--- config.mk ---
export PLATFORM = ihp-sg13g2
export DESIGN_NAME = contador_modos
export DESIGN_NICKNAME = d
export VERILOG_FILES = /design/src/rtl/contador_modos.sv
export SDC_FILE = /design/constraint.sdc
export NUM_CORES = 1
export LEC_CHECK = 0
export BUFFER_PORTS_ARGS = -buffer_cell sg13g2_buf_2
export CAP_MARGIN = 20
export CORE_ASPECT_RATIO = 0.8
export CORE_UTILIZATION = 55
export CTS_CLUSTER_DIAMETER = 120
export DETAILED_ROUTE_END_ITERATION = 10
export PLACE_DENSITY = 0.89
export SLEW_MARGIN = 20
export SYNTH_ARGS = -nofsm -noshare
export SYNTH_HDL_FRONTEND = slang
export SYNTH_SLANG_ARGS = --single-unit
--- constraint.sdc ---
create_clock -name CLK -period 2.8 [get_ports CLK]
set_input_delay 0.84 -clock CLK [delete_from_list [all_inputs] [get_ports CLK]]
set_output_delay 0.84 -clock CLK [all_outputs]
set_load 0.03 [all_outputs]
--- src/rtl/contador_modos.sv ---
// contador_modos: synchronous multi-mode counter (+1, -1, +3, parallel load).
// RCO is a registered one-cycle wrap pulse taken from the carry/borrow of a
// WIDTH+1-bit sum, so WIDTH-bit slices can be cascaded.
// Optional feature macro: CONTADOR_PARIDAD_EN. When defined, Paridad is the
// registered XOR-reduction of Q. When undefined, Paridad is tied to 0.
module contador_modos #(
    parameter int WIDTH = 16
) (
    input  logic             CLK,
    input  logic             RESET_L,
    input  logic             ENB,
    input  logic [1:0]       MODO,
    input  logic [WIDTH-1:0] D,
    output logic [WIDTH-1:0] Q,
    output logic             RCO,
    output logic             Paridad
);

    typedef enum logic [1:0] {
        modo_sube   = 2'b00,
        modo_baja   = 2'b01,
        modo_sube3  = 2'b10,
        modo_carga  = 2'b11
    } modo_t;

    localparam logic [WIDTH:0] paso_uno  = (WIDTH+1)'(1);
    localparam logic [WIDTH:0] paso_tres = (WIDTH+1)'(3);

    modo_t            modo;
    logic [WIDTH:0]   suma;
    logic [WIDTH-1:0] q_next;
    logic             rco_next;

    assign modo = modo_t'(MODO);

    // Next-state arithmetic in WIDTH+1 bits; the MSB is the carry/borrow.
    // NOTE: every signal written in always_comb gets a default first, so no
    // path can leave it unassigned and infer a latch.
    always_comb begin
        suma     = {1'b0, Q};
        q_next   = Q;
        rco_next = 1'b0;
        if (ENB) begin
            unique case (modo)
                modo_sube:  suma = {1'b0, Q} + paso_uno;
                modo_baja:  suma = {1'b0, Q} - paso_uno;
                modo_sube3: suma = {1'b0, Q} + paso_tres;
                modo_carga: suma = {1'b0, D};
                default:    suma = {1'b0, Q};
            endcase
            q_next = suma[WIDTH-1:0];
            // A load never flags a wrap, even when D equals Q or is zero.
            rco_next = suma[WIDTH] && (modo != modo_carga);
        end
    end

    // Count, wrap-pulse and (optionally) parity registers, all on one edge.
    // NOTE: sequential state uses non-blocking assignments so every register
    // samples the pre-edge values, independent of statement order.
    always_ff @(posedge CLK or negedge RESET_L) begin
        if (!RESET_L) begin
            Q       <= '0;
            RCO     <= 1'b0;
`ifdef CONTADOR_PARIDAD_EN
            Paridad <= 1'b0;
`endif
        end else begin
            Q       <= q_next;
            RCO     <= rco_next;
`ifdef CONTADOR_PARIDAD_EN
            Paridad <= ^q_next;
`endif
        end
    end

`ifndef CONTADOR_PARIDAD_EN
    // Parity disabled: constant output, no parity logic.
    assign Paridad = 1'b0;
`endif

endmodule
==> results.yml, run 1 <==
drt:
  wl_metal4_um: 318
  wirelength_mm: 6.46
  ant_nets: 0
  wl_per_cell_um: 23.1
  wl_metal2_mm: 3.11
  vias: 1829
  remaining_drc_errors: 0
  drtIter0Drc: 185
  route.metal3.wl_mm: 3.01
  vias_per_cell: 6.53
  first_pass_iters: 4
yosys:
  synth_nets: 248
  ys_top_cells_by_area: "dfrbpq_1 29%, o21ai_1 8.3%, nand3_1 6.1%"
  syn_area_um2: 2840
  synth.avg_cell_area_um2: 12.5
  yosys_register_bits: 17
  synth_cell_type_count: 32
  yosys.area.top_type: "dfrbpq_1"
  ys_seq_area_share_pct: 29.3
  netlist_instances: 227
  synth_top_area_share_pct: 29.3
  yosys_warnings: 1
pwr:
  irDropWorstVdd_v: 0.00486
  finalPower_uw: 999
  powerDensity_nw_per_um2: 303
  power.leakage_nw: 105
timing:
  post-route-period-util_pct: 75.8
  tightest_slew_ps: 276
  max_freq_ghz: 0.471
  finalHoldViolations: 0
  skew_ps: 3.61
  fanout_violations: 0
  fin_crit_ps: 2120
  setup_ws_ps: 678
  setup-tns-final_ps: 0
  slew_headroom_pct: 89.0
  slew_viol_final: 0
  rsz0062_at_grt: "no"
  whs_ps: 376
  setup_viol: 0
critical_path:
  cp-end-kind: "flop"
  crit_required_ps: 2870
  reg2reg_slack_ps: 1260
  reg2reg_to: "Q[8]$_DFFE_PN0P_"
  crit_fanout: 7
  reg2reg_depth: 8
  crit_path_start_kind: "primary input"
  critical_path_class: "in -> reg"
  reg2reg_from: "Q[0]$_DFFE_PN0P_"
  worst_ep_arrival_time_ps: 2190
min_path:
  whs_path_depth: 2
  hold_start: "Q[8]$_DFFE_PN0P_"
  holdPathEnd: "Q[8]$_DFFE_PN0P_"
  hp-class: "reg -> reg"
place:
  place_congestion: 0.485
  place_inst: 272
  dp_hpwl_mm: 5.05
  port_buffers: 37
  pre_cts_slack_ps: 500
  placed_area_um2: 3210
clock_network:
  holdBufCountCts: 0
  cts-root-buf: "buf_4"
  cts_tree: "built"
  cts_sinks: 17
  clk_latency_ps: 190
  clockBufferDepth: 2
  cts_resized: 0
  clkTransAtPathRegs_ps: 40
  cts-buffers-inserted: 5
  h-tree-depth: 2
  cts_setup_buffers: 0
grt:
  grt_max_degree: 9
  grt_pass1_wl_mm: 10.7
  first_global_vias: 1745
  antenna_found_initial: 0
  grt-ovfl-total: 0
  grt.total_usage_pct: 8.16
final_layout:
  final_layout_size_suffix_gt1_share_pct: 16.8
  n_antenna_cell: 0
  post-route-util_pct: 68.4
  nets: 300
  layout_commonest_cell: "buf_2"
  fill_cells: 285
  layout_common_cells: "37 x buf_2, 26 x o21ai_1, 25 x buf_1, 22 x nor2_1, 19 x nand3_1"
  area_delta_synth_final_pct: 16.1
  design_area_um2: 3300
  stdcell_count: 280
floorplan:
  io_pins: 39
  start_util_pct: 59.0
  die_area_um2: 11500
  dieHeight_um: 99.3
  core_um2: 4820
  rows: 16
  num_tap_cells: 0
  die_x_um: 115
run:
  drv_cap: 0
status:
  outcome: "finished, final reports clean"
-- final cells by class --
class | instances | area [um2] | area share (%)
clock buffer | 5 | 72.6 | 2.20
clock inverter | 3 | 16.3 | 0.495
inverter | 10 | 54.4 | 1.65
multi-input combinational | 182 | 1800 | 54.5
sequential | 17 | 833 | 25.2
tie | 1 | 7.26 | 0.220
timing repair buffer | 62 | 517 | 15.7
-- sequential cells by signal, indices dropped and copies added (netlist names) --
name and flops:
RCO 1, Q 16
-- synthesized netlist by cell type, drive strengths merged --
cell and number:
tielo 1, nand2 17, mux2 6, nor3 11, nor2b 5, xor2 1, and3 1, a21o 4
o21ai 26, nor4 5, inv 10, buf 17, or2 2, a22oi 10, nand2b 6, nand3 19
nand4 8, a21oi 14, a221oi 3, nand3b 7, or4 1, or3 3, nor2 22, and2 11
dfrbpq 17
-- per-layer routing --
layer / GRT usage, % / part of all wire, % / up-vias
Metal1: - / - / 929
Metal3: 12.4 / 47 / 73
Metal2: 21.8 / 48 / 825
Metal5: 0 / 0.36 / -
Metal4: 0 / 4.9 / 2
-- how the worst max path moves through the flow --
stage	start	to	slack, ps	cells past startpoint
global route	MODO[1]	Q[3]$_DFFE_PN0P_	560	10
detailed placement	MODO[1]	Q[3]$_DFFE_PN0P_	500	10
floorplan	MODO[1]	RCO$_DFF_PN0_	850	8
CTS	MODO[1]	Q[3]$_DFFE_PN0P_	690	10
global placement	MODO[1]	Q[8]$_DFFE_PN0P_	580	9
finish	MODO[1]	Q[8]$_DFFE_PN0P_	680	9
-- kinds of logic (layout without fill, tap and decap cells) --
group                     after synthesis  in the layout  share of synthesized area [%]
buffers and inverters                  27             80                           7.15
AOI/OAI and AO/OA                      57             57                           20.1
and+or+nand+nor                       118            118                           38.8
xor gates and xnor gates                1              1                          0.511
other                                   1              1                          0.255
DFF                                    17             17                           29.3
muxes                                   6              6                           3.83
-- critical path, cell delays in order --
cell and delay [ps]:
buf_2 90, buf_1 150, nor2b_1 220, a21o_1 160, a21oi_2 120, nor3_1 230
a22oi_1 160, mux2_1 170, nand3_1 60
-- power breakdown --
part,internal (mW),switching (mW)
logic,0.154,0.239
clock network,0.0688,0.0631
registers,0.410,0.0641
Power figures use the tool's default switching activity.
==> inputs of run 2 (changes only) <==
--- a/config.mk
+++ b/config.mk
@@ -5,13 +5,13 @@
 export SDC_FILE = /design/constraint.sdc
 export NUM_CORES = 1
 export LEC_CHECK = 0
+export ABC_AREA = 1
 export BUFFER_PORTS_ARGS = -buffer_cell sg13g2_buf_2
 export CAP_MARGIN = 20
-export CORE_ASPECT_RATIO = 0.8
 export CORE_UTILIZATION = 55
 export CTS_CLUSTER_DIAMETER = 120
 export DETAILED_ROUTE_END_ITERATION = 10
-export PLACE_DENSITY = 0.89
+export PLACE_DENSITY = 0.91
 export SLEW_MARGIN = 20
 export SYNTH_ARGS = -nofsm -noshare
 export SYNTH_HDL_FRONTEND = slang
==> constraint.sdc (replaced) <==
create_clock -name CLK -period 2.2 [get_ports CLK]
set_input_delay 0.66 -clock CLK [delete_from_list [all_inputs] [get_ports CLK]]
set_output_delay 0.66 -clock CLK [all_outputs]
set_load 0.03 [all_outputs]
==> run 2 against run 1 <==
  * Die area shrank 9.0%
  * Final area shrank 7.3%
  * Cell count shrank 6.8%
  * Largest cell class unchanged
  * Synthesized cell count down 15%
  * Via count is 24% lower
  * Combinational power grew 48%
  * Non-clock buffer count up 9
  * Area after synthesis shrank 13%
  * Largest power group unchanged
  * Setup slack worse by 610 ps
==> results.yml, run 2 <==
final_layout:
  largestRegisters: "Q x16, RCO x1"
  fill_cells: 231
  largest_reg_flops: 16
  design_area_um2: 3060
  final_layout_size_suffix_gt1_share_pct: 24.5
  nets: 281
  largest_register: "Q"
  layout_common_cells: "45 x buf_2, 36 x o21ai_1, 30 x buf_1, 25 x inv_1, 22 x nand2_1"
  area_delta_synth_final_pct: 23.5
  n_antenna_cell: 0
  layout_commonest_cell: "buf_2"
critical_path:
  reg2reg_to: "Q[15]$_DFFE_PN0P_"
  critical_path_class: "in -> reg"
  path_common_cell: "nand2_2"
  crit_required_ps: 2280
  worst_ep_arrival_time_ps: 2210
  crit_fanout: 4
  reg2reg_depth: 25
  cp-end-kind: "flop"
  reg2reg_slack_ps: 480
  slowest_delay_ps: 140
  crit_path_top_delay_cell: "nor2b_2"
  reg2reg_from: "Q[1]$_DFFE_PN0P_"
  crit_path_start_kind: "primary input"
floorplan:
  num_tap_cells: 0
  die_x_um: 102
  start_util_pct: 57.8
  io_pins: 39
  die_area_um2: 10400
  rows: 17
  dieHeight_um: 102
  core_um2: 4290
status:
  outcome: "finished, final reports clean"
drt:
  vias: 1394
  ant_nets: 0
  drtIter0Drc: 102
  remaining_drc_errors: 0
  first_pass_iters: 4
  vias_per_cell: 5.34
  wl_per_cell_um: 19.3
  wirelength_mm: 5.04
grt:
  antenna_found_initial: 0
  grt-ovfl-total: 0
  first_global_vias: 1402
  grt.total_usage_pct: 6.91
  grt_max_degree: 9
  grt_pass1_wl_mm: 8.03
yosys:
  yosys.area.top_type: "dfrbpq_1"
  syn_area_um2: 2480
  synth_nets: 213
  yosys_register_bits: 17
  synth.avg_cell_area_um2: 12.9
  synth_common_cells: "36 x o21ai_1, 23 x inv_1, 22 x nand2_1, 21 x xnor2_1, 17 x dfrbpq_1"
  ys_seq_area_share_pct: 33.6
  synth_top_area_share_pct: 33.6
  synth_most_common_cell: "o21ai_1"
  synth_cell_type_count: 20
  yosys_warnings: 1
  ys_top_cells_by_area: "dfrbpq_1 34%, o21ai_1 13%, xnor2_1 12%"
  synth-main-ff-cell: "dfrbpq_1"
  netlist_instances: 192
clock_network:
  clkTransAtPathRegs_ps: 50
  h-tree-depth: 2
  clockBufferDepth: 2
  cts-root-buf: "buf_2"
  cts_tree: "built"
  cts-buffers-inserted: 5
  cts_sinks: 17
  clk_latency_ps: 200
place:
  dp_hpwl_mm: 4.04
  port_buffers: 37
  place_congestion: 0.493
  placed_area_um2: 2940
  pre_cts_slack_ps: -132
min_path:
  hp-class: "reg -> reg"
  hold_start: "Q[13]$_DFFE_PN0P_"
  whs_path_depth: 2
  holdPathEnd: "Q[13]$_DFFE_PN0P_"
pwr:
  finalPower_mw: 1.29
  powerDensity_nw_per_um2: 422
  power.leakage_nw: 91.6
  irDropWorstVdd_v: 0.00286
run:
  drv_cap: 0
timing:
  setup_ws_ps: 72.5
  fanout_violations: 0
  slew_viol_final: 0
  setup_viol: 0
  slew_headroom_pct: 91.2
  max_freq_ghz: 0.470
  tightest_slew_ps: 221
  fin_crit_ps: 2130
  post-route-period-util_pct: 96.7
  skew_ps: 5.35
  finalHoldViolations: 0
-- run 2: cell types whose count changed after synthesis, sizes merged, moves of 11 or more --
cell   delta
inv      +13
and2     -11
nand2    +19
xnor2    +21
nor2     -13
nand3    -12
-- run 2: timing repair --
| action | in CTS | in global routing |
|---|---|---|
| gates resized for setup | 0 | 5 |
| hold buffers | 0 | 0 |
| setup buffers | 0 | 4 |
| setup endpoints to repair | 0 | 4 |
-- run 2: per-stage QoR --
step	std cells	util (%)	setup TNS [ps]	hold slack, ps
2_1_floorplan	192	-	0	381
3_3_place_gp	249	68.6	-139	312
3_5_place_dp	249	68.6	-452	334
4_1_cts	257	70.1	0	349
5_1_grt	261	71.4	-13.6	369
6_report	261	71.4	0	348
-- run 2: how the worst max path moves through the flow --
| stage | start | endpoint | slack, ps | depth (start not counted) |
|---|---|---|---|---|
| finish | MODO[0] | Q[15]$_DFFE_PN0P_ | 70 | 25 |
| global route | MODO[0] | Q[15]$_DFFE_PN0P_ | -10 | 25 |
| CTS | MODO[0] | Q[15]$_DFFE_PN0P_ | 70 | 27 |
| detailed placement | MODO[0] | Q[15]$_DFFE_PN0P_ | -130 | 27 |
| global placement | MODO[0] | Q[15]$_DFFE_PN0P_ | -50 | 20 |
| floorplan | MODO[0] | Q[15]$_DFFE_PN0P_ | 60 | 24 |
-- run 2: cell families after synthesis --
group / after synthesis / share of synthesized area (%)
simple gates: 62 / 21.7
compound gates: 57 / 22.9
buf+inv: 33 / 8.64
xor+xnor: 22 / 12.9
flops: 17 / 33.6
other cells: 1 / 0.293
-- run 2: critical path: cells and delay by family --
family | cells | cell delay (ps)
xor gates and xnor gates | 1 | 100
buffers and inverters | 2 | 160
and+or+nand+nor | 22 | 1290
-- run 2: cell type report --
cell class / instances / area, um2 / share of cell area [%]
flip-flops and latches: 17 / 833 / 27.2
inverters: 23 / 127 / 4.15
multi-input cells: 141 / 1430 / 46.6
clock inverters: 3 / 16.3 / 0.534
tie cells: 1 / 7.26 / 0.237
repair buffers: 71 / 604 / 19.8
clock buffers: 5 / 45.4 / 1.48
-- run 2: power by group --
group	switching, mW	total (mW)	internal [mW]
clock network	0.0717	0.121	0.0491
registers	0.0520	0.586	0.534
logic	0.337	0.583	0.246
-- run 2: metal layers --
layer	routed length, um	GRT usage (%)	vias to the layer above
Metal1	-	-	766
Metal3	1990	9.56	35
Metal2	2920	19.5	591
Metal5	0	0	-
Metal4	136	0	2
==> inputs of run 3 (changes only) <==
--- a/config.mk
+++ b/config.mk
@@ -12,6 +12,7 @@
 export CTS_CLUSTER_DIAMETER = 120
 export DETAILED_ROUTE_END_ITERATION = 10
 export PLACE_DENSITY = 0.91
+export REMOVE_ABC_BUFFERS = 1
 export SLEW_MARGIN = 20
 export SYNTH_ARGS = -nofsm -noshare
 export SYNTH_HDL_FRONTEND = slang
==> run 3 against run 2 <==
  * The flow now finishes with violations (setup timing)
  * Register-to-register slack got worse by 90 ps
  * Final area is 9.5% higher
  * Global-route usage grew 0.32 points
  * First-iteration DRC count grew 50%
  * Setup slack lost 76 ps
  * Clock skew up 12 ps
  * Via count increased by 16%
  * Die area did not move
  * Worst hold slack got worse by 13 ps
  * Combinational power is 14% higher
  * Utilization grew 6.8 points
==> results.yml, run 3 (synthesis results as in run 2) <==
grt:
  grt_pass1_wl_mm: 8.33
  grt_util_metal4_pct: 0
  grtUsagemetal3_pct: 10.7
  antenna_found_initial: 0
  grt.busiest_layer: "Metal2"
  grt-ovfl-total: 0
  grt.total_usage_pct: 7.23
  grt_max_degree: 9
  first_global_vias: 1450
  grtUsagemetal2_pct: 19.4
critical_path:
  crit_path_top_delay_cell: "xnor2_1"
  path_cells: "buf_16 > xnor2_1 > nand2_2 > a21oi_2 > nand2_2 > buf_1 > buf_1 > buf_1 > buf_1 > buf_1 > buf_1 > buf_1 > buf_1 > buf_1 > buf_1 > buf_1 > buf_1 > buf_1 > a21oi_1 > nand2b_1 > a21o_1 > o21ai_1"
  crit_fanout: 3
  slowest_delay_ps: 140
  worst_ep_arrival_time_ps: 2300
  crit_path_start_kind: "primary input"
  critical_path_class: "in -> reg"
  cp-end-kind: "flop"
  crit_required_ps: 2300
  path_common_cell: "buf_1"
timing:
  skew_ps: 17.4
  finalHoldViolations: 0
  tightest_slew_ps: 264
  max_freq_ghz: 0.454
  slew_viol_final: 0
  fanout_violations: 0
  rsz0062_at_grt: "yes"
  setup_ws_ps: -3.48
  setup_viol: 1
  slew_headroom_pct: 89.5
  setup-tns-final_ps: -3.48
  post-route-period-util_pct: 100
  whs_ps: 334
  fin_crit_ps: 2200
final_layout:
  area_delta_synth_final_pct: 35.3
  layout_commonest_cell: "buf_1"
  post-route-util_pct: 78.2
  layout_common_cells: "59 x buf_1, 43 x buf_2, 36 x o21ai_1, 24 x inv_1"
  largestRegisters: "Q x16, RCO x1"
  n_antenna_cell: 0
  fill_cells: 197
  stdcell_count: 290
  register_area_um2: 833
  nets: 310
  largest_reg_flops: 16
  multi_input_area_um2: 1430
  largest_register: "Q"
  final_layout_size_suffix_gt1_share_pct: 23.1
floorplan:
  rows: 17
  die_area_um2: 10400
  start_util_pct: 57.8
  dieHeight_um: 102
  num_tap_cells: 0
  die_x_um: 102
  core_um2: 4290
  io_pins: 39
min_path:
  hp-class: "reg -> reg"
pwr:
  finalPower_mw: 1.38
  irDropWorstVdd_v: 0.00444
  power.leakage_nw: 82.4
  powerDensity_nw_per_um2: 411
drt:
  vias: 1622
  first_pass_iters: 4
  drtIter0Drc: 153
  remaining_drc_errors: 0
  vias_per_cell: 5.59
  wirelength_mm: 6.18
  wl_per_cell_um: 21.3
  ant_nets: 0
clock_network:
  cts_sinks: 17
  h-tree-depth: 2
  clockBufferDepth: 2
  cts-root-buf: "buf_2"
  cts-buffers-inserted: 5
  clk_latency_ps: 210
  clkTransAtPathRegs_ps: 80
  holdBufCountCts: 0
  cts_tree: "built"
place:
  dp_hpwl_mm: 4.14
  place_congestion: 0.494
  place_inst: 254
  port_buffers: 37
status:
  violations: "setup timing"
  outcome: "finished, violations left"
run:
  drv_cap: 0
## run 3: cell types whose count changed in the layout (fill, tap and decap cells not counted), sizes merged
cell	delta
buf	+29
## run 3: path summary, 6_finish.rpt
check,slack (ps),cells past startpoint,end,from
setup / recovery,-3,22,Q[3]$_DFFE_PN0P_,MODO[1]
hold / removal,330,2,Q[15]$_DFFE_PN0P_,Q[15]$_DFFE_PN0P_
setup reg to reg,390,21,Q[3]$_DFFE_PN0P_,Q[1]$_DFFE_PN0P_
hold reg to reg,330,2,Q[15]$_DFFE_PN0P_,Q[15]$_DFFE_PN0P_
max in group asynchronous,1240,2,Q[5]$_DFFE_PN0P_,RESET_L
min in group asynchronous,630,1,Q[13]$_DFFE_PN0P_,RESET_L
## run 3: area by class of cell
type	count	share of cell area (%)
tie cells	1	0.217
multi-input cells	141	42.8
clock buffers	5	1.35
clock inverters	3	0.487
inverters	23	3.84
repair buffers	100	26.5
flip-flops and latches	17	24.9
## run 3: per-layer routing
metal	up-vias	routed length, um
Metal5	-	0
Metal4	0	590
Metal3	105	2350
Metal2	696	3230
Metal1	821	-
## run 3: power breakdown
| group | switching, mW | internal [mW] |
|---|---|---|
| Combinational | 0.374 | 0.290 |
| Sequential | 0.0507 | 0.533 |
| Clock | 0.0825 | 0.0494 |
## run 3: stage by stage
step | area [um2] | worst slack (ps)
after floorplan | 2390 | -394
after detailed placement | 3000 | -110
after global placement | 3000 | -47.6
final | 3350 | -3.48
after CTS | 3060 | 119
after global routing | 3350 | -145
## run 3: timing repair
item                                    4_1_cts  5_1_grt
setup buffers                                 0       28
gates resized for setup                       0        9
endpoints found under the setup margin        0        5
## run 3: critical path, delay by kind of cell
family,cells,cell delay (ps)
buf+inv,14,920
simple gates,3,250
xor+xnor,1,140
compound gates,4,330
